$ cat config.mk
export PLATFORM = ihp-sg13g2
export DESIGN_NAME = array_42_arb
export DESIGN_NICKNAME = d
export VERILOG_FILES = /design/src/rtl/array_42_pkg.sv /design/src/rtl/array_42_rr_arb.sv /design/src/rtl/array_42_arb.sv
export SDC_FILE = /design/constraint.sdc
export NUM_CORES = 1
export LEC_CHECK = 0
export BUFFER_PORTS_ARGS = -buffer_cell sg13g2_buf_2
export CORE_UTILIZATION = 31
export DETAILED_ROUTE_END_ITERATION = 8
export PLACE_DENSITY = 0.69
export SYNTH_ARGS = -nofsm -noshare
export SYNTH_HDL_FRONTEND = slang
export SYNTH_SLANG_ARGS = --single-unit
$ cat constraint.sdc
create_clock -name clock_i -period 1.2 [get_ports clock_i]
set_input_delay 0.06 -clock clock_i [delete_from_list [all_inputs] [get_ports clock_i]]
set_output_delay 0.06 -clock clock_i [all_outputs]
set_load 0.02 [all_outputs]
$ cat src/rtl/array_42_pkg.sv
// Shared constants and types for the two-requester SRAM controller
// in front of the 4096x20 masked single-port macro.
package array_42_pkg;

    localparam int ADDR_W = 12;
    localparam int DATA_W = 20;
    localparam int MASK_W = 4;
    localparam int DEPTH  = 4096;

    typedef enum logic {
        INIT = 1'b0,
        RUN  = 1'b1
    } state_t;

    typedef struct packed {
        logic              write;
        logic [ADDR_W-1:0] addr;
        logic [MASK_W-1:0] wmask;
        logic [DATA_W-1:0] wdata;
    } req_t;

endpackage

$ cat src/rtl/array_42_rr_arb.sv
// Two-way round-robin arbiter; priority flips to the loser after every grant.
module array_42_rr_arb (
    input  logic       clock_i,
    input  logic       reset_n_i,
    input  logic [1:0] valid_i,
    input  logic       en_i,
    output logic [1:0] grant_o
);

    logic prio_q;
    logic prio_d;

    always_comb begin
        grant_o = 2'b00;
        prio_d  = prio_q;
        if (en_i) begin
            case (valid_i)
                2'b01:   grant_o = 2'b01;
                2'b10:   grant_o = 2'b10;
                2'b11:   grant_o[prio_q] = 1'b1;
                default: grant_o = 2'b00;
            endcase
        end
        if (grant_o != 2'b00) begin
            prio_d = ~grant_o[1];
        end
    end

    always_ff @(posedge clock_i or negedge reset_n_i) begin
        if (!reset_n_i) begin
            prio_q <= 1'b0;
        end else begin
            prio_q <= prio_d;
        end
    end

endmodule

$ cat src/rtl/array_42_arb.sv
// Zero-fills the SRAM macro after reset or clear, then shares its single
// RW port between two requesters with round-robin arbitration.
module array_42_arb
    import array_42_pkg::*;
(
    input  logic                         clock_i,
    input  logic                         reset_n_i,
    input  logic                         clear_i,
    output logic                         init_done_o,
    input  logic [1:0]                   req_valid_i,
    output logic [1:0]                   req_ready_o,
    input  logic [1:0]                   req_write_i,
    input  logic [1:0][ADDR_W-1:0]       req_addr_i,
    input  logic [1:0][MASK_W-1:0]       req_wmask_i,
    input  logic [1:0][DATA_W-1:0]       req_wdata_i,
    output logic [1:0]                   resp_valid_o,
    output logic [1:0][DATA_W-1:0]       resp_rdata_o,
    output logic                         sram_en_o,
    output logic                         sram_wmode_o,
    output logic [ADDR_W-1:0]            sram_addr_o,
    output logic [MASK_W-1:0]            sram_wmask_o,
    output logic [DATA_W-1:0]            sram_wdata_o,
    input  logic [DATA_W-1:0]            sram_rdata_i
);

    localparam logic [ADDR_W-1:0] LAST_ADDR = ADDR_W'(DEPTH - 1);

    state_t            state_q, state_d;
    logic [ADDR_W-1:0] fill_cnt_q, fill_cnt_d;
    logic              rd_pending_q, rd_pending_d;
    logic              rd_port_q, rd_port_d;

    req_t              req [2];
    req_t              req_sel;
    logic              arb_en;
    logic [1:0]        grant;

    genvar gi;
    generate
        for (gi = 0; gi < 2; gi++) begin : g_port
            assign req[gi] = '{write: req_write_i[gi],
                               addr:  req_addr_i[gi],
                               wmask: req_wmask_i[gi],
                               wdata: req_wdata_i[gi]};
            assign resp_valid_o[gi] = rd_pending_q && (rd_port_q == 1'(gi));
            assign resp_rdata_o[gi] = sram_rdata_i;
        end
    endgenerate

    // clear suppresses grants in the same cycle it is seen
    assign arb_en      = (state_q == RUN) && !clear_i;
    assign req_ready_o = grant;
    assign init_done_o = (state_q == RUN);
    assign req_sel     = grant[1] ? req[1] : req[0];

    array_42_rr_arb u_rr_arb (
        .clock_i   (clock_i),
        .reset_n_i (reset_n_i),
        .valid_i   (req_valid_i),
        .en_i      (arb_en),
        .grant_o   (grant)
    );

    always_comb begin
        state_d      = state_q;
        fill_cnt_d   = fill_cnt_q;
        sram_en_o    = 1'b0;
        sram_wmode_o = 1'b0;
        sram_addr_o  = '0;
        sram_wmask_o = '0;
        sram_wdata_o = '0;
        rd_pending_d = 1'b0;
        rd_port_d    = rd_port_q;

        case (state_q)
            INIT: begin
                sram_en_o    = 1'b1;
                sram_wmode_o = 1'b1;
                sram_wmask_o = '1;
                sram_addr_o  = fill_cnt_q;
                fill_cnt_d   = fill_cnt_q + 1'b1;
                if (fill_cnt_q == LAST_ADDR) begin
                    state_d = RUN;
                end
            end
            RUN: begin
                if (grant != 2'b00) begin
                    sram_en_o    = 1'b1;
                    sram_wmode_o = req_sel.write;
                    sram_addr_o  = req_sel.addr;
                    sram_wmask_o = req_sel.wmask;
                    sram_wdata_o = req_sel.wdata;
                    rd_pending_d = !req_sel.write;
                    rd_port_d    = grant[1];
                end
            end
            default: state_d = INIT;
        endcase

        if (clear_i) begin
            state_d    = INIT;
            fill_cnt_d = '0;
        end
    end

    always_ff @(posedge clock_i or negedge reset_n_i) begin
        if (!reset_n_i) begin
            state_q      <= INIT;
            fill_cnt_q   <= '0;
            rd_pending_q <= 1'b0;
            rd_port_q    <= 1'b0;
        end else begin
            state_q      <= state_d;
            fill_cnt_q   <= fill_cnt_d;
            rd_pending_q <= rd_pending_d;
            rd_port_q    <= rd_port_d;
        end
    end

endmodule
$ cat ihp-sg13g2_excerpts/config.mk
# Excerpt of ihp-sg13g2/config.mk
# A value set with ?= is a default, which the design's own settings replace.
export DONT_USE_CELLS += \
sg13g2_lgcp_1 \
sg13g2_sighold \
sg13g2_slgcp_1 \
sg13g2_dfrbp_2
export MIN_ROUTING_LAYER    ?= Metal2
export MAX_ROUTING_LAYER    ?= Metal5
$ cat ihp-sg13g2_excerpts/tech.lef
# Excerpt of ihp-sg13g2/lef/sg13g2_tech.lef
LAYER Metal2
  TYPE ROUTING ;
  DIRECTION VERTICAL ;
  PITCH 0.48 ;
  WIDTH 0.20 ;
END Metal2
LAYER Metal3
  TYPE ROUTING ;
  DIRECTION HORIZONTAL ;
  PITCH 0.42 ;
  WIDTH 0.20 ;
END Metal3
LAYER Metal4
  TYPE ROUTING ;
  DIRECTION VERTICAL ;
  PITCH 0.48 ;
  WIDTH 0.20 ;
END Metal4
LAYER Metal5
  TYPE ROUTING ;
  DIRECTION HORIZONTAL ;
  PITCH 0.42 ;
  WIDTH 0.20 ;
END Metal5
# Excerpt of ihp-sg13g2/lef/sg13g2_stdcell.lef
SITE CoreSite
  CLASS CORE ;
  SIZE 0.48 BY 3.78 ;
END CoreSite
$ cat ihp-sg13g2_excerpts/setRC.tcl
# Excerpt of ihp-sg13g2/setRC.tcl
# Resistance in kohm and capacitance in pF, per um of wire. Final timing uses extracted values instead.
set_layer_rc -layer Metal2 -resistance 2.53519E-03 -capacitance 1.69121E-04
set_layer_rc -layer Metal3 -resistance 1.54329E-03 -capacitance 1.82832E-04
set_layer_rc -layer Metal4 -resistance 6.31424E-04 -capacitance 1.66454E-04
set_layer_rc -layer Metal5 -resistance 6.84051E-04 -capacitance 8.57431E-05
set_wire_rc -signal -resistance 2.07259E-03 -capacitance 1.73072E-04
set_wire_rc -clock -resistance 2.48603E-03 -capacitance 1.44812E-04
$ cat ihp-sg13g2_excerpts/cells.lib
/* Parts of the Liberty data used for synthesis and timing (excerpt, values as in the source).
   Cells: for some kinds of gate, the type with the most total area after synthesis of the first
   run. It also covers part of the worst setup path after synthesis of the first run. Delay tables
   are given for some arcs of that path. Where several tables fit an arc's edges, the slowest sets
   its delay; tables that set no delay on this path are left out. Everything else is left out. */
/* ihp-sg13g2/lib/sg13g2_stdcell_typ_1p20V_25C.lib */
library (sg13g2_stdcell_typ_1p20V_25C) {
  delay_model : table_lookup;
  capacitive_load_unit (1,pf);
  leakage_power_unit : "1pW";
  time_unit : "1ns";
  voltage_unit : "1V";
  input_threshold_pct_fall : 50;
  input_threshold_pct_rise : 50;
  nom_temperature : 25;
  nom_voltage : 1.2;
  output_threshold_pct_fall : 50;
  output_threshold_pct_rise : 50;
  slew_lower_threshold_pct_fall : 20;
  slew_lower_threshold_pct_rise : 20;
  slew_upper_threshold_pct_fall : 80;
  slew_upper_threshold_pct_rise : 80;
  operating_conditions (sg13g2_stdcell_typ_1p20V_25C) {
    process : 1;
    temperature : 25;
    voltage : 1.2;
  }
  lu_table_template (TIMING_DELAY_7x7ds1) {
    variable_1 : input_net_transition;
    variable_2 : total_output_net_capacitance;
  }
  cell (sg13g2_a22oi_1) {
    area : 10.8486;
    cell_leakage_power : 138.865;
    pin (Y) {
      direction : "output";
      function : "!((A1*A2)+(B1*B2))";
      timing () {
        related_pin : "B2";
        timing_sense : negative_unate;
        timing_type : combinational;
        when : "(A1 * !A2)";
        cell_rise (TIMING_DELAY_7x7ds1) {
          index_1 ("0.0186, 0.0966, 0.174, 0.3294, 0.6408, 1.263, 2.5074");
          index_2 ("0.001, 0.0234, 0.039, 0.0648, 0.108, 0.18, 0.3");
          values ( \
            "0.0488768, 0.181292, 0.271338, 0.41983, 0.66821, 1.08206, 1.77091", \
            "0.0767183, 0.216653, 0.307048, 0.455959, 0.704842, 1.11851, 1.80894", \
            "0.0944001, 0.250369, 0.341671, 0.49049, 0.739276, 1.15394, 1.84245", \
            "0.118289, 0.310258, 0.410019, 0.563008, 0.81227, 1.22599, 1.91567", \
            "0.150558, 0.4019, 0.523683, 0.69707, 0.958837, 1.37604, 2.06512", \
            "0.191179, 0.527392, 0.684325, 0.902302, 1.20882, 1.66016, 2.35871", \
            "0.240286, 0.68933, 0.902984, 1.18863, 1.58235, 2.12844, 2.91052" \
          );
        }
      }
    }
    pin (A1) {
      direction : "input";
      capacitance : 0.00310361;
    }
    pin (A2) {
      direction : "input";
      capacitance : 0.00309569;
    }
    pin (B1) {
      direction : "input";
      capacitance : 0.00303787;
    }
    pin (B2) {
      direction : "input";
      capacitance : 0.00301539;
    }
  }
  cell (sg13g2_buf_1) {
    area : 7.2576;
    cell_leakage_power : 110.317;
    pin (X) {
      direction : "output";
      function : "A";
    }
    pin (A) {
      direction : "input";
      capacitance : 0.00226339;
    }
  }
  cell (sg13g2_dfrbpq_1) {
    area : 48.9888;
    cell_leakage_power : 510.516;
    pin (Q) {
      direction : "output";
      function : "IQ";
    }
    pin (CLK) {
      direction : "input";
      capacitance : 0.00276968;
    }
    pin (D) {
      direction : "input";
      capacitance : 0.00141962;
    }
    pin (RESET_B) {
      direction : "input";
      capacitance : 0.00508666;
    }
    ff (IQ,IQN) {
      clear : "RESET_B'";
      clocked_on : "CLK";
      next_state : "D";
    }
  }
  cell (sg13g2_inv_1) {
    area : 5.4432;
    cell_leakage_power : 63.0032;
    pin (Y) {
      direction : "output";
      function : "!(A)";
    }
    pin (A) {
      direction : "input";
      capacitance : 0.00286745;
    }
  }
  cell (sg13g2_nor2b_2) {
    area : 12.7008;
    pin (Y) {
      direction : "output";
      function : "!(A+!B_N)";
      timing () {
        related_pin : "B_N";
        timing_sense : positive_unate;
        timing_type : combinational;
        cell_rise (TIMING_DELAY_7x7ds1) {
          index_1 ("0.0186, 0.0966, 0.174, 0.3294, 0.6408, 1.263, 2.5074");
          index_2 ("0.001, 0.0468, 0.078, 0.1296, 0.216, 0.36, 0.6");
          values ( \
            "0.0785573, 0.213982, 0.30378, 0.452294, 0.700361, 1.11411, 1.80351", \
            "0.116584, 0.252127, 0.34221, 0.490906, 0.739416, 1.15316, 1.84362", \
            "0.14183, 0.278166, 0.368214, 0.51686, 0.765546, 1.17908, 1.86885", \
            "0.178896, 0.316831, 0.406917, 0.555457, 0.803968, 1.21797, 1.90772", \
            "0.230183, 0.372619, 0.462722, 0.611102, 0.859727, 1.27363, 1.96328", \
            "0.299348, 0.451771, 0.541562, 0.690273, 0.938432, 1.35275, 2.04218", \
            "0.39223, 0.563752, 0.653312, 0.801278, 1.05065, 1.46385, 2.15312" \
          );
        }
      }
    }
    pin (A) {
      direction : "input";
      capacitance : 0.00567165;
    }
    pin (B_N) {
      direction : "input";
      capacitance : 0.00268047;
    }
  }
  cell (sg13g2_xnor2_1) {
    area : 14.5152;
    cell_leakage_power : 194.767;
    pin (Y) {
      direction : "output";
      function : "!(A^B)";
    }
    pin (A) {
      direction : "input";
      capacitance : 0.00562179;
    }
    pin (B) {
      direction : "input";
      capacitance : 0.00508831;
    }
  }
}
# == Cells and area after synthesis of the first run, for the excerpt's cell types ==
# synth_cells_by_type
cell,n,area_um2
dfrbpq_1,16,783.8
a22oi_1,37,401.4
buf_1,43,312.1
inv_1,36,196.0
xnor2_1,11,159.7
nor2b_2,2,25.4
other types (18),73,849.1
all cells,218,2727.5

# == Cell delays on the worst setup path before layout of the first run ==
# No wires, ideal clock.
# synth_path_start
path_kind,register to output
launch_clock_arrival_ns,0.0000
# synth_arcs
cell,arc,edge_in_out,in_slew_ns,load_cap_pF,arc_delay_ns,out_arrival_ns
dfrbpq_1,CLK->Q,rise->rise,0.0000,0.0287,0.2272,0.2272
buf_8,A->X,rise->rise,0.1244,0.0253,0.1123,0.3394
nor2b_2,B_N->Y,rise->rise,0.0309,0.0051,0.0968,0.4362
and3_1,C->X,rise->rise,0.0405,0.0087,0.1371,0.5734
buf_8,A->X,rise->rise,0.0538,0.0411,0.0888,0.6621
buf_8,A->X,rise->rise,0.0352,0.0313,0.0758,0.7379
nand2_1,B->Y,rise->fall,0.0297,0.0030,0.0468,0.7848
a22oi_1,B2->Y,fall->rise,0.0302,0.0200,0.1663,0.9510
# synth_path_end
arrival_ns,0.9510
t_required_ns,1.1400
path_slack_ns,0.1890

==> summary.txt, run 1 <==
Status
  • Status: complete, no violations

Flow run
  • MaxCap Viol Count: 0

Pwr
  • Sw Share: 0.1566
  • Comb power frac: 0.118
  • Sequential Power Share: 0.645
  • Leak: around 320 nW
  • Power Density: 323.3 mW/mm²
  • Sw power: 0.0001801 W
  • Total design power: about 0.0011 W
  • Clock power share: 0.237
  • VDD IR-drop max: slightly below 6000 µV
  • Cell Int Power: a little under 0.001 W

Clock network
  • Clock tree from TritonCTS: done
  • Total CTS buffers: 5
  • H-tree levels: 2
  • Root buf cell: buf_4
  • Worst skew pair latency: 0.18 ns
  • Hold bufs inserted after CTS: 0
  • CTS clk-pin slew, worst paths: 0.04 ns
  • Setup bufs post-CTS: 0
  • Longest Clk Path Bufs: 2
  • Clk sink count: 16

STA
  • Post-layout worst setup margin: between 0.06 and 0.07 ns
  • Least-Margin Pin Slew: 0.2166 ns
  • Relative slew slack: 0.9136
  • Fin. Hold Viols: 0
  • RSZ-0062 raised after global routing: yes
  • Max-fanout violation count: 0
  • Final Cycle Share: 0.9488
  • Final Critical Period: 1.139 ns
  • Clock skew: 0.002141 ns
  • # setup viols final: 0
  • Max Slew Vio Count: 0
  • Highest Clock Rate: 878.3 MHz

Layout
  • Fin util: 0.4210
  • Area Growth Syn to Fin: 30.32%
  • Final nets: between 400 and 500
  • Share of cells above drive strength 1: 0.4647
  • Ant diodes: 0

Floorplan
  • Starting Density: 0.3230
  • Die width: 128.8 µm
  • Die height: 128.8 µm
  • Tap cells: 0
  • Core area: 0.008448 mm²
  • Die area: 0.01660 mm²
  • FP Rows: 24
  • I/O pin count: 182

Logic synthesis
  • Synth Cell Area: 0.002729 mm²
  • Ys Warns: 1
  • Post-synthesis cell count: ~220
  • Post-synthesis sequential area ratio: 0.2874
  • Post-Syn Nets: ~320
  • Synth Register Bits: 16
  • Yosys cell types: 24
  • Post-synthesis area per instance: 12.52 µm²

Global routing
  • Global-route wire length before repair: between 10 and 15 mm
  • Total track usage: 0.06130
  • Initial antenna violation count: 0
  • Largest net degree at the start of global routing: 9
  • GRT overflow: 0
  • Vias in the first global route: 1728

Min path
  • Worst hold path depth: 2
  • Worst Hold End: rd_pending_q$_DFF_PN0_
  • Worst hold start: req_write_i[1]
  • Hold Path Class: input port to flop

Worst setup path
  • CP Class: flop to output pin
  • FF-to-FF End: fill_cnt_q[5]$_DFFE_PN0P_
  • Setup slack, reg-to-reg: 0.23 ns
  • Req. time, crit path: 1.14 ns
  • CP Max Fanout: 8
  • CP Capture Type: output pin
  • Worst path arrival time: about 1.1 ns
  • Setup crit start kind: flop
  • Worst r2r path cells: 6
  • Critical R2R Launch: init_done_o$_DFF_PN0_

Drt
  • Final wirelength: 7.683 mm
  • DRC: 0
  • DR WL Metal3: ~3.2 mm
  • WL/cell: 24.63 µm
  • Initial DRT Pass Iterations: 4
  • Detailed Route Iter0 Violations: 103
  • Routed Metal2 length: 4.309 mm
  • Antenna viol nets, final: 0
  • Vias/cell: 5.372
  • Vias: 1676
  • DR WL Metal4: between 100 and 150 µm

Placed design
  • DPL Wire Length: roughly 6.6 mm
  • Port Buffers: approximately 120
  • Worst slack, placed: between 0.1 and 0.15 ns
  • GP Congestion: 0.5628
registers in the layout, summed over array words and instances, names as in the netlist:
signal / flops
rd_port_q: 1
fill_cnt_q: 12
rd_pending_q: 1
init_done_o: 1
u_rr_arb.prio_q: 1
cell type report:
class	count	area (µm²)
inverter	37	206.8
fill	556	4892
sequential	16	783.8
timing repair buffer	144	1357
multi-input combinational	110	1136
clock buffer	5	72.58
Yosys cell counts, drive strengths merged:
cell type	count	area, µm²
nand3b	1	12.70
nor4	3	54.43
dfrbpq	16	783.8
nand3	2	18.14
nand2b	4	36.29
buf	55	602.4
nor2b	5	52.62
nor3	5	45.36
o21ai	13	117.9
nand2	7	50.80
a21o	1	12.70
inv	37	206.8
nand4	2	21.77
xnor2	11	159.7
nor2	16	116.1
and2	1	9.072
a22oi	37	401.4
and3	2	25.40
through the flow:
step / hold WS (ns) / setup TNS [ns] / area, µm² / cells
after CTS: 0.03108 / 0 / 3475 / 312
final: 0.03727 / 0 / 3556 / 312
after floorplan: 0.1159 / 0 / 2729 / 218
after global routing: 0.03598 / -0.2899 / 3556 / 312
after global placement: 0.1201 / 0 / 3395 / 307
after detailed placement: 0.1201 / 0 / 3395 / 307
kinds of logic (layout without fill, tap and decap cells):
group	count (synthesis)	in the layout	share of synthesized area
xor gates and xnor gates	11	11	0.05854
and+or+nand+nor	48	48	0.1623
buffers and inverters	92	186	0.2967
DFF	16	16	0.2874
AOI/OAI and AO/OA	51	51	0.1951
layout by cell type, fill, tap and decap left out, types with 2 or more instances in the layout:
master / instances
buf_2: 125
nand4_1: 2
nor2b_2: 2
inv_1: 36
xnor2_1: 11
o21ai_1: 13
dfrbpq_1: 16
buf_8: 3
nand3_1: 2
a22oi_1: 37
nand2_1: 7
buf_1: 11
nor2_1: 16
nand2b_1: 4
buf_4: 10
nor3_1: 5
and3_2: 2
nor2b_1: 3
nor4_2: 2
power by group through the flow:
stage	registers (W)	logic (W)	clock network, W
6_report	0.000742	0.000136	0.000272
5_1_grt	0.000743	0.000147	0.000307
4_1_cts	0.000742	0.000135	0.000283
3_5_place_dp	0.000750	0.000134	0
3_3_place_gp	0.000750	0.000132	0
2_1_floorplan	0.000748	0.0000985	0
repair_timing:
action / CTS / global route
endpoints found under the setup margin: 23 / 32
pin swaps: 0 / 2
gates resized for setup: 5 / 16
layer usage:
layer | share of wire | GRT usage | up-vias
Metal1 | - | - | 880
Metal2 | 0.56 | 0.1577 | 752
Metal3 | 0.42 | 0.09285 | 44
Metal4 | 0.019 | 0.002585 | 0
Metal5 | 0 | 0 | -
worst max path at each step:
stage | from | end | slack (ns) | cells after the start
global placement | init_done_o$_DFF_PN0_ | rd_pending_q$_DFF_PN0_ | 0.20 | 6
CTS | init_done_o$_DFF_PN0_ | sram_wmask_o[2] | 0.006 | 6
floorplan | init_done_o$_DFF_PN0_ | sram_wmask_o[0] | 0.19 | 7
finish | init_done_o$_DFF_PN0_ | sram_addr_o[1] | 0.06 | 6
global route | init_done_o$_DFF_PN0_ | sram_addr_o[5] | -0.03 | 6
detailed placement | init_done_o$_DFF_PN0_ | sram_wdata_o[19] | 0.14 | 7
critical path, cell delays in order, from the launching register on:
cell and delay (ns):
dfrbpq_1 0.18, nor2b_2 0.11, and3_2 0.20, buf_4 0.15
a22oi_1 0.08, o21ai_1 0.05, buf_2 0.13
Power figures use the tool's default switching activity.
==> inputs of run 2 (changes only) <==
--- a/config.mk
+++ b/config.mk
@@ -6,9 +6,9 @@
 export NUM_CORES = 1
 export LEC_CHECK = 0
 export BUFFER_PORTS_ARGS = -buffer_cell sg13g2_buf_2
-export CORE_UTILIZATION = 31
+export CORE_UTILIZATION = 38
 export DETAILED_ROUTE_END_ITERATION = 8
-export PLACE_DENSITY = 0.69
+export PLACE_DENSITY = 0.82
 export SYNTH_ARGS = -nofsm -noshare
 export SYNTH_HDL_FRONTEND = slang
 export SYNTH_SLANG_ARGS = --single-unit
==> summary.txt, run 2 (synthesized netlist as in run 1, its figures left out) <==
Status
  • Status: complete, no violations (unchanged)

STA
  • Max Slew Vio Count: 0 (unchanged)
  • Relative slew slack: 0.9185 (was 0.9136)
  • RSZ-0062 raised after global routing: yes (unchanged)
  • Least-Margin Pin Slew: 0.2044 ns (was 0.2166 ns)
  • Setup TNS: 0 ns (unchanged)
  • Fin. Hold Viols: 0 (unchanged)
  • Max-fanout violation count: 0 (unchanged)
  • Clock skew: 0.002647 ns (was 0.002141 ns)
  • Post-layout worst setup margin: 0.04249 ns (was 0.06138 ns)
  • Highest Clock Rate: 863.9 MHz (was 878.3 MHz)
  • Final Critical Period: 1.158 ns (was 1.139 ns)
  • Final Cycle Share: 0.9646 (was 0.9488)
  • # setup viols final: 0 (unchanged)

Drt
  • Initial DRT Pass Iterations: 4 (unchanged)
  • Vias/cell: 5.164 (was 5.372)
  • DRC: 0 (unchanged)
  • Vias: 1637 (was 1676)
  • WL/cell: 24.43 µm (was 24.63 µm)
  • Final wirelength: 7.745 mm (was 7.683 mm)
  • Antenna viol nets, final: 0 (unchanged)
  • Detailed Route Iter0 Violations: 129 (was 103)

Pwr
  • Leak: 235.0 nW (was 324.3 nW)
  • Power Density: 312.5 mW/mm² (was 323.3 mW/mm²)
  • VDD IR-drop max: 3765 µV (was 5915 µV)

Clock network
  • Total CTS buffers: 5 (unchanged)
  • H-tree levels: 2 (unchanged)
  • Worst skew pair latency: 0.18 ns (about the same)
  • CTS clk-pin slew, worst paths: 0.03 ns (was 0.04 ns)
  • Longest Clk Path Bufs: 2 (unchanged)
  • Clock tree from TritonCTS: done (unchanged)
  • Root buf cell: buf_4 (unchanged)
  • Clk sink count: 16 (unchanged)
  • Hold bufs inserted after CTS: 0 (unchanged)

Worst setup path
  • Setup slack, reg-to-reg: 0.22 ns (was 0.23 ns)
  • Worst r2r path cells: 6 (unchanged)
  • CP Class: flop to output pin (unchanged)
  • FF-to-FF End: fill_cnt_q[10]$_DFFE_PN0P_ (was fill_cnt_q[5]$_DFFE_PN0P_)
  • Req. time, crit path: 1.14 ns (about the same)
  • CP Max Fanout: 6 (was 8)
  • CP Capture Type: output pin (unchanged)
  • Setup crit start kind: flop (unchanged)
  • Critical R2R Launch: init_done_o$_DFF_PN0_ (unchanged)
  • Worst path arrival time: 1.10 ns (was 1.08 ns)

Layout
  • Register Area: 783.8 µm² (unchanged)
  • Area Growth Syn to Fin: 34.04% (was 30.32%)
  • Ant diodes: 0 (unchanged)
  • Final nets: 418 (was 413)
  • Max FFs per register: 12 (unchanged)
  • Commonest non-fill, non-tap cell in the layout: buf_2 (unchanged)
  • Multi-input gate area: 0.001136 mm² (unchanged)
  • Biggest register: fill_cnt_q (unchanged)
  • Commonest cells after routing, fill and taps aside: 124 x buf_2, 37 x a22oi_1, 36 x inv_1 (was 125 x buf_2, 37 x a22oi_1, 36 x inv_1)
  • Fillers: 420 (was 556)
  • Share of cells above drive strength 1: 0.4637 (was 0.4647)

Floorplan
  • I/O pin count: 182 (unchanged)
  • Die height: 119.7 µm (was 128.8 µm)
  • Tap cells: 0 (unchanged)
  • Starting Density: 0.3884 (was 0.3230)
  • Die area: 0.01434 mm² (was 0.01660 mm²)
  • FP Rows: 22 (was 24)
  • Die width: 119.7 µm (was 128.8 µm)
  • Core area: 0.007025 mm² (was 0.008448 mm²)

Min path
  • Hold Path Class: input port to flop (unchanged)
  • Worst Hold End: rd_pending_q$_DFF_PN0_ (unchanged)
  • Worst hold path depth: 2 (unchanged)
  • Worst hold start: req_write_i[1] (unchanged)

Global routing
  • GRT overflow: 0 (unchanged)
  • Global-route wire length before repair: 11.40 mm (was 11.38 mm)
  • Initial antenna violation count: 0 (unchanged)
  • Largest net degree at the start of global routing: 9 (unchanged)
  • Total track usage: 0.07144 (was 0.06130)
  • Vias in the first global route: 1635 (was 1728)

Placed design
  • DPL Wire Length: 6.641 mm (was 6.601 mm)
  • Worst slack, placed: 0.1285 ns (was 0.1437 ns)
  • GP Congestion: 0.5580 (was 0.5628)
  • Port Buffers: 121 (unchanged)

Flow run
  • MaxCap Viol Count: 0 (unchanged)
-- run 2: cell type report --
type,count,area share
Inverter,37,0.05655
Multi-Input combinational cell,110,0.3105
Clock buffer,5,0.01984
Timing Repair Buffer,149,0.3988
Sequential cell,16,0.2143
-- run 2: through the flow --
step | instance area (µm²) | cells | total power [W] | utilization | hold slack [ns]
finish | 3658 | 317 | 0.001143 | 0.5207 | 0.03891
CTS | 3514 | 315 | 0.001149 | 0.5003 | 0.03347
floorplan | 2729 | 218 | 0.0008466 | - | 0.1159
global placement | 3426 | 309 | 0.0008806 | 0.4876 | 0.1201
global route | 3658 | 317 | 0.001185 | 0.5207 | 0.02292
detailed placement | 3426 | 309 | 0.0008844 | 0.4876 | 0.1201
-- run 2: repair_timing --
| item | CTS | global route |
|---|---|---|
| resized for setup | 6 | 20 |
| setup buffers | 1 | 2 |
| pin swaps | 1 | 2 |
| setup endpoints to repair | 22 | 34 |
-- run 2: how the worst max path moves through the flow --
stage / depth (start not counted) / endpoint / start / slack [ns]
floorplan: 7 / sram_wmask_o[0] / init_done_o$_DFF_PN0_ / 0.19
global placement: 7 / sram_wdata_o[14] / init_done_o$_DFF_PN0_ / 0.19
detailed placement: 6 / sram_addr_o[1] / init_done_o$_DFF_PN0_ / 0.13
CTS: 7 / sram_wdata_o[14] / init_done_o$_DFF_PN0_ / 0.002
global route: 7 / sram_wdata_o[12] / init_done_o$_DFF_PN0_ / -0.05
finish: 7 / sram_wdata_o[12] / init_done_o$_DFF_PN0_ / 0.04
-- run 2: report_power, final --
| group | switching (W) | internal [W] | total [W] |
|---|---|---|---|
| Combinational | 0.0000529 | 0.0000825 | 0.000135 |
| Clock | 0.000113 | 0.000152 | 0.000265 |
| Sequential | 0.00000774 | 0.000735 | 0.000743 |
| Total | 0.000173 | 0.000970 | 0.00114 |
-- run 2: worst max-delay path, cell delays in order, from the launching register on --
cell      delay (ns)
dfrbpq_1        0.18
nor2b_2         0.11
and3_2          0.21
buf_2           0.11
buf_1           0.10
a22oi_1         0.08
inv_1           0.04
buf_2           0.10
-- run 2: metal layers --
| metal | vias to the layer above | track usage | routed length, µm |
|---|---|---|---|
| Metal2 | 706 | 0.1983 | 4576 |
| Metal3 | 44 | 0.09754 | 3012 |
| Metal5 | - | 0 | 0 |
| Metal1 | 887 | - | - |
| Metal4 | 0 | 0.002662 | 157 |
==> inputs of run 3 (changes only) <==
==> constraint.sdc (replaced) <==
create_clock -name clock_i -period 1.15 [get_ports clock_i]
set_input_delay 0.0575 -clock clock_i [delete_from_list [all_inputs] [get_ports clock_i]]
set_output_delay 0.0575 -clock clock_i [all_outputs]
set_load 0.02 [all_outputs]
==> summary.txt, run 3 (synthesized netlist as in run 1, its figures left out) <==
Clock network
  • Longest Clk Path Bufs: 2 (unchanged)
  • Clock tree from TritonCTS: done (unchanged)
  • Root buf cell: buf_4 (unchanged)
  • Hold bufs inserted after CTS: 0 (unchanged)
  • H-tree levels: 2 (unchanged)
  • Total CTS buffers: 5 (unchanged)
  • CTS clk-pin slew, worst paths: 0.03 ns (about the same)
  • Worst skew pair latency: 0.18 ns (about the same)
  • Clk sink count: 16 (unchanged)

Drt
  • Antenna viol nets, final: 0 (unchanged)
  • Initial DRT Pass Iterations: 4 (unchanged)
  • Final wirelength: 7.872 mm (was 7.745 mm)
  • Vias/cell: 5.290 (was 5.164)
  • Vias: 1714 (was 1637)
  • DRC: 0 (unchanged)
  • Detailed Route Iter0 Violations: 150 (was 129)
  • WL/cell: 24.30 µm (was 24.43 µm)

Worst setup path
  • Worst path arrival time: 1.07 ns (was 1.10 ns)
  • CP Class: flop to output pin (unchanged)
  • CP Max Fanout: 8 (was 6)
  • CP Capture Type: output pin (unchanged)
  • Setup crit start kind: flop (unchanged)
  • Req. time, crit path: 1.09 ns (was 1.14 ns)
  • Setup slack, reg-to-reg: 0.10 ns (was 0.22 ns)

STA
  • Least-Margin Pin Slew: 0.2155 ns (was 0.2044 ns)
  • RSZ-0062 raised after global routing: yes (unchanged)
  • Fin. Hold Viols: 0 (unchanged)
  • Highest Clock Rate: 885.0 MHz
  • Clock skew: 0.001172 ns (was 0.002647 ns)
  • # setup viols final: 0 (unchanged)
  • Max Slew Vio Count: 0 (unchanged)
  • Relative slew slack: 0.9141 (was 0.9185)
  • Max-fanout violation count: 0 (unchanged)
  • Post-layout worst setup margin: 0.02004 ns (was 0.04249 ns)
  • Final Critical Period: 1.130 ns
  • Final Cycle Share: 0.9826

Placed design
  • Worst slack, placed: 0.1090 ns (was 0.1285 ns)
  • Post-DP Area: 0.003493 mm² (was 0.003426 mm²)
  • DPL Wire Length: 6.775 mm (was 6.641 mm)
  • GP Congestion: 0.5580 (unchanged)
  • Port Buffers: 121 (unchanged)

Layout
  • Commonest non-fill, non-tap cell in the layout: buf_2 (unchanged)
  • Area Growth Syn to Fin: 38.16% (was 34.04%)
  • Commonest cells after routing, fill and taps aside: 128 x buf_2, 37 x a22oi_1, 36 x inv_1 (was 124 x buf_2, 37 x a22oi_1, 36 x inv_1)
  • Fin util: 0.5367 (was 0.5207)
  • Finished Cell Area: 0.003770 mm² (was 0.003658 mm²)
  • Final nets: 425 (was 418)
  • Share of cells above drive strength 1: 0.4784 (was 0.4637)
  • Biggest register: fill_cnt_q (unchanged)
  • Ant diodes: 0 (unchanged)
  • Max FFs per register: 12 (unchanged)

Floorplan
  • I/O pin count: 182 (unchanged)
  • Tap cells: 0 (unchanged)
  • Die area: 0.01434 mm² (unchanged)
  • Core area: 0.007025 mm² (unchanged)
  • Die height: 119.7 µm (unchanged)
  • Die width: 119.7 µm (unchanged)
  • FP Rows: 22 (unchanged)
  • Starting Density: 0.3884 (unchanged)

Pwr
  • Sw power: 0.0001784 W (was 0.0001734 W)
  • Sw Share: 0.1498 (was 0.1517)
  • Cell Int Power: 0.001012 W (was 0.0009696 W)
  • Power Density: 315.8 mW/mm² (was 312.5 mW/mm²)
  • Sequential Power Share: 0.651 (was 0.650)
  • Leak: 229.4 nW (was 235.0 nW)
  • Total design power: 0.001191 W (was 0.001143 W)
  • VDD IR-drop max: 11190 µV (was 3765 µV)
  • Clock power share: 0.228 (was 0.232)
  • Comb power frac: 0.120 (was 0.118)

Global routing
  • Total track usage: 0.07267 (was 0.07144)
  • Largest net degree at the start of global routing: 9 (unchanged)
  • Global-route wire length before repair: 11.56 mm (was 11.40 mm)
  • GRT overflow: 0 (unchanged)
  • Initial antenna violation count: 0 (unchanged)
  • Vias in the first global route: 1682 (was 1635)

Status
  • Status: complete, no violations (unchanged)

Flow run
  • MaxCap Viol Count: 0 (unchanged)

Min path
  • Hold Path Class: input port to flop (unchanged)
run 3: per-layer routing:
metal	routed length (µm)	vias to the layer above	track usage	share of wire
Metal2	4489	747	0.2007	0.57
Metal5	0	-	0	0
Metal3	3108	62	0.09906	0.39
Metal4	274	0	0.003993	0.035
Metal1	-	905	-	-
run 3: final timing paths:
kind	cells past startpoint	to	start
min in group asynchronous	1	rd_port_q$_DFFE_PN0P_	reset_n_i
worst min-delay path	2	rd_pending_q$_DFF_PN0_	req_write_i[1]
max in group asynchronous	2	fill_cnt_q[4]$_DFFE_PN0P_	reset_n_i
worst max-delay path	7	sram_addr_o[10]	init_done_o$_DFF_PN0_
worst min register to register	2	rd_port_q$_DFFE_PN0P_	rd_port_q$_DFFE_PN0P_
worst max register to register	7	fill_cnt_q[7]$_DFFE_PN0P_	init_done_o$_DFF_PN0_
run 3: final cells by class:
cell class	count	area, µm²
Inverter	37	206.8
Multi-Input combinational cell	110	1150
Timing Repair Buffer	156	1557
Clock buffer	5	72.58
Sequential cell	16	783.8
Fill cell	425	3255
run 3: stage by stage:
stage / std cells / hold WS (ns) / TNS (ns)
after floorplan: 218 / 0.1134 / 0
after global placement: 312 / 0.1151 / 0
after detailed placement: 312 / 0.1151 / 0
after CTS: 319 / 0.02407 / -0.05296
after global routing: 324 / 0.03482 / -0.6275
final: 324 / 0.02988 / 0
run 3: power by group through the flow:
stage	clock network [W]	logic, W	registers, W
4_1_cts	0.000282	0.000141	0.000775
5_1_grt	0.000304	0.000155	0.000777
3_3_place_gp	0	0.000137	0.000782
3_5_place_dp	0	0.000141	0.000783
6_report	0.000272	0.000143	0.000776
2_1_floorplan	0	0.000103	0.000781
run 3: critical path, cell delays in order, from the launching register on:
cell and delay, ns:
dfrbpq_1 0.18, nor2b_2 0.10, and3_2 0.17, buf_8 0.11, buf_16 0.08, a22oi_1 0.07, o21ai_1 0.05, buf_2 0.13
run 3: repair_timing:
action	4_1_cts	5_1_grt
resized for setup	5	26
pin swaps	1	12
setup buffers	2	5
gates cloned	0	0
setup endpoints to repair	31	35
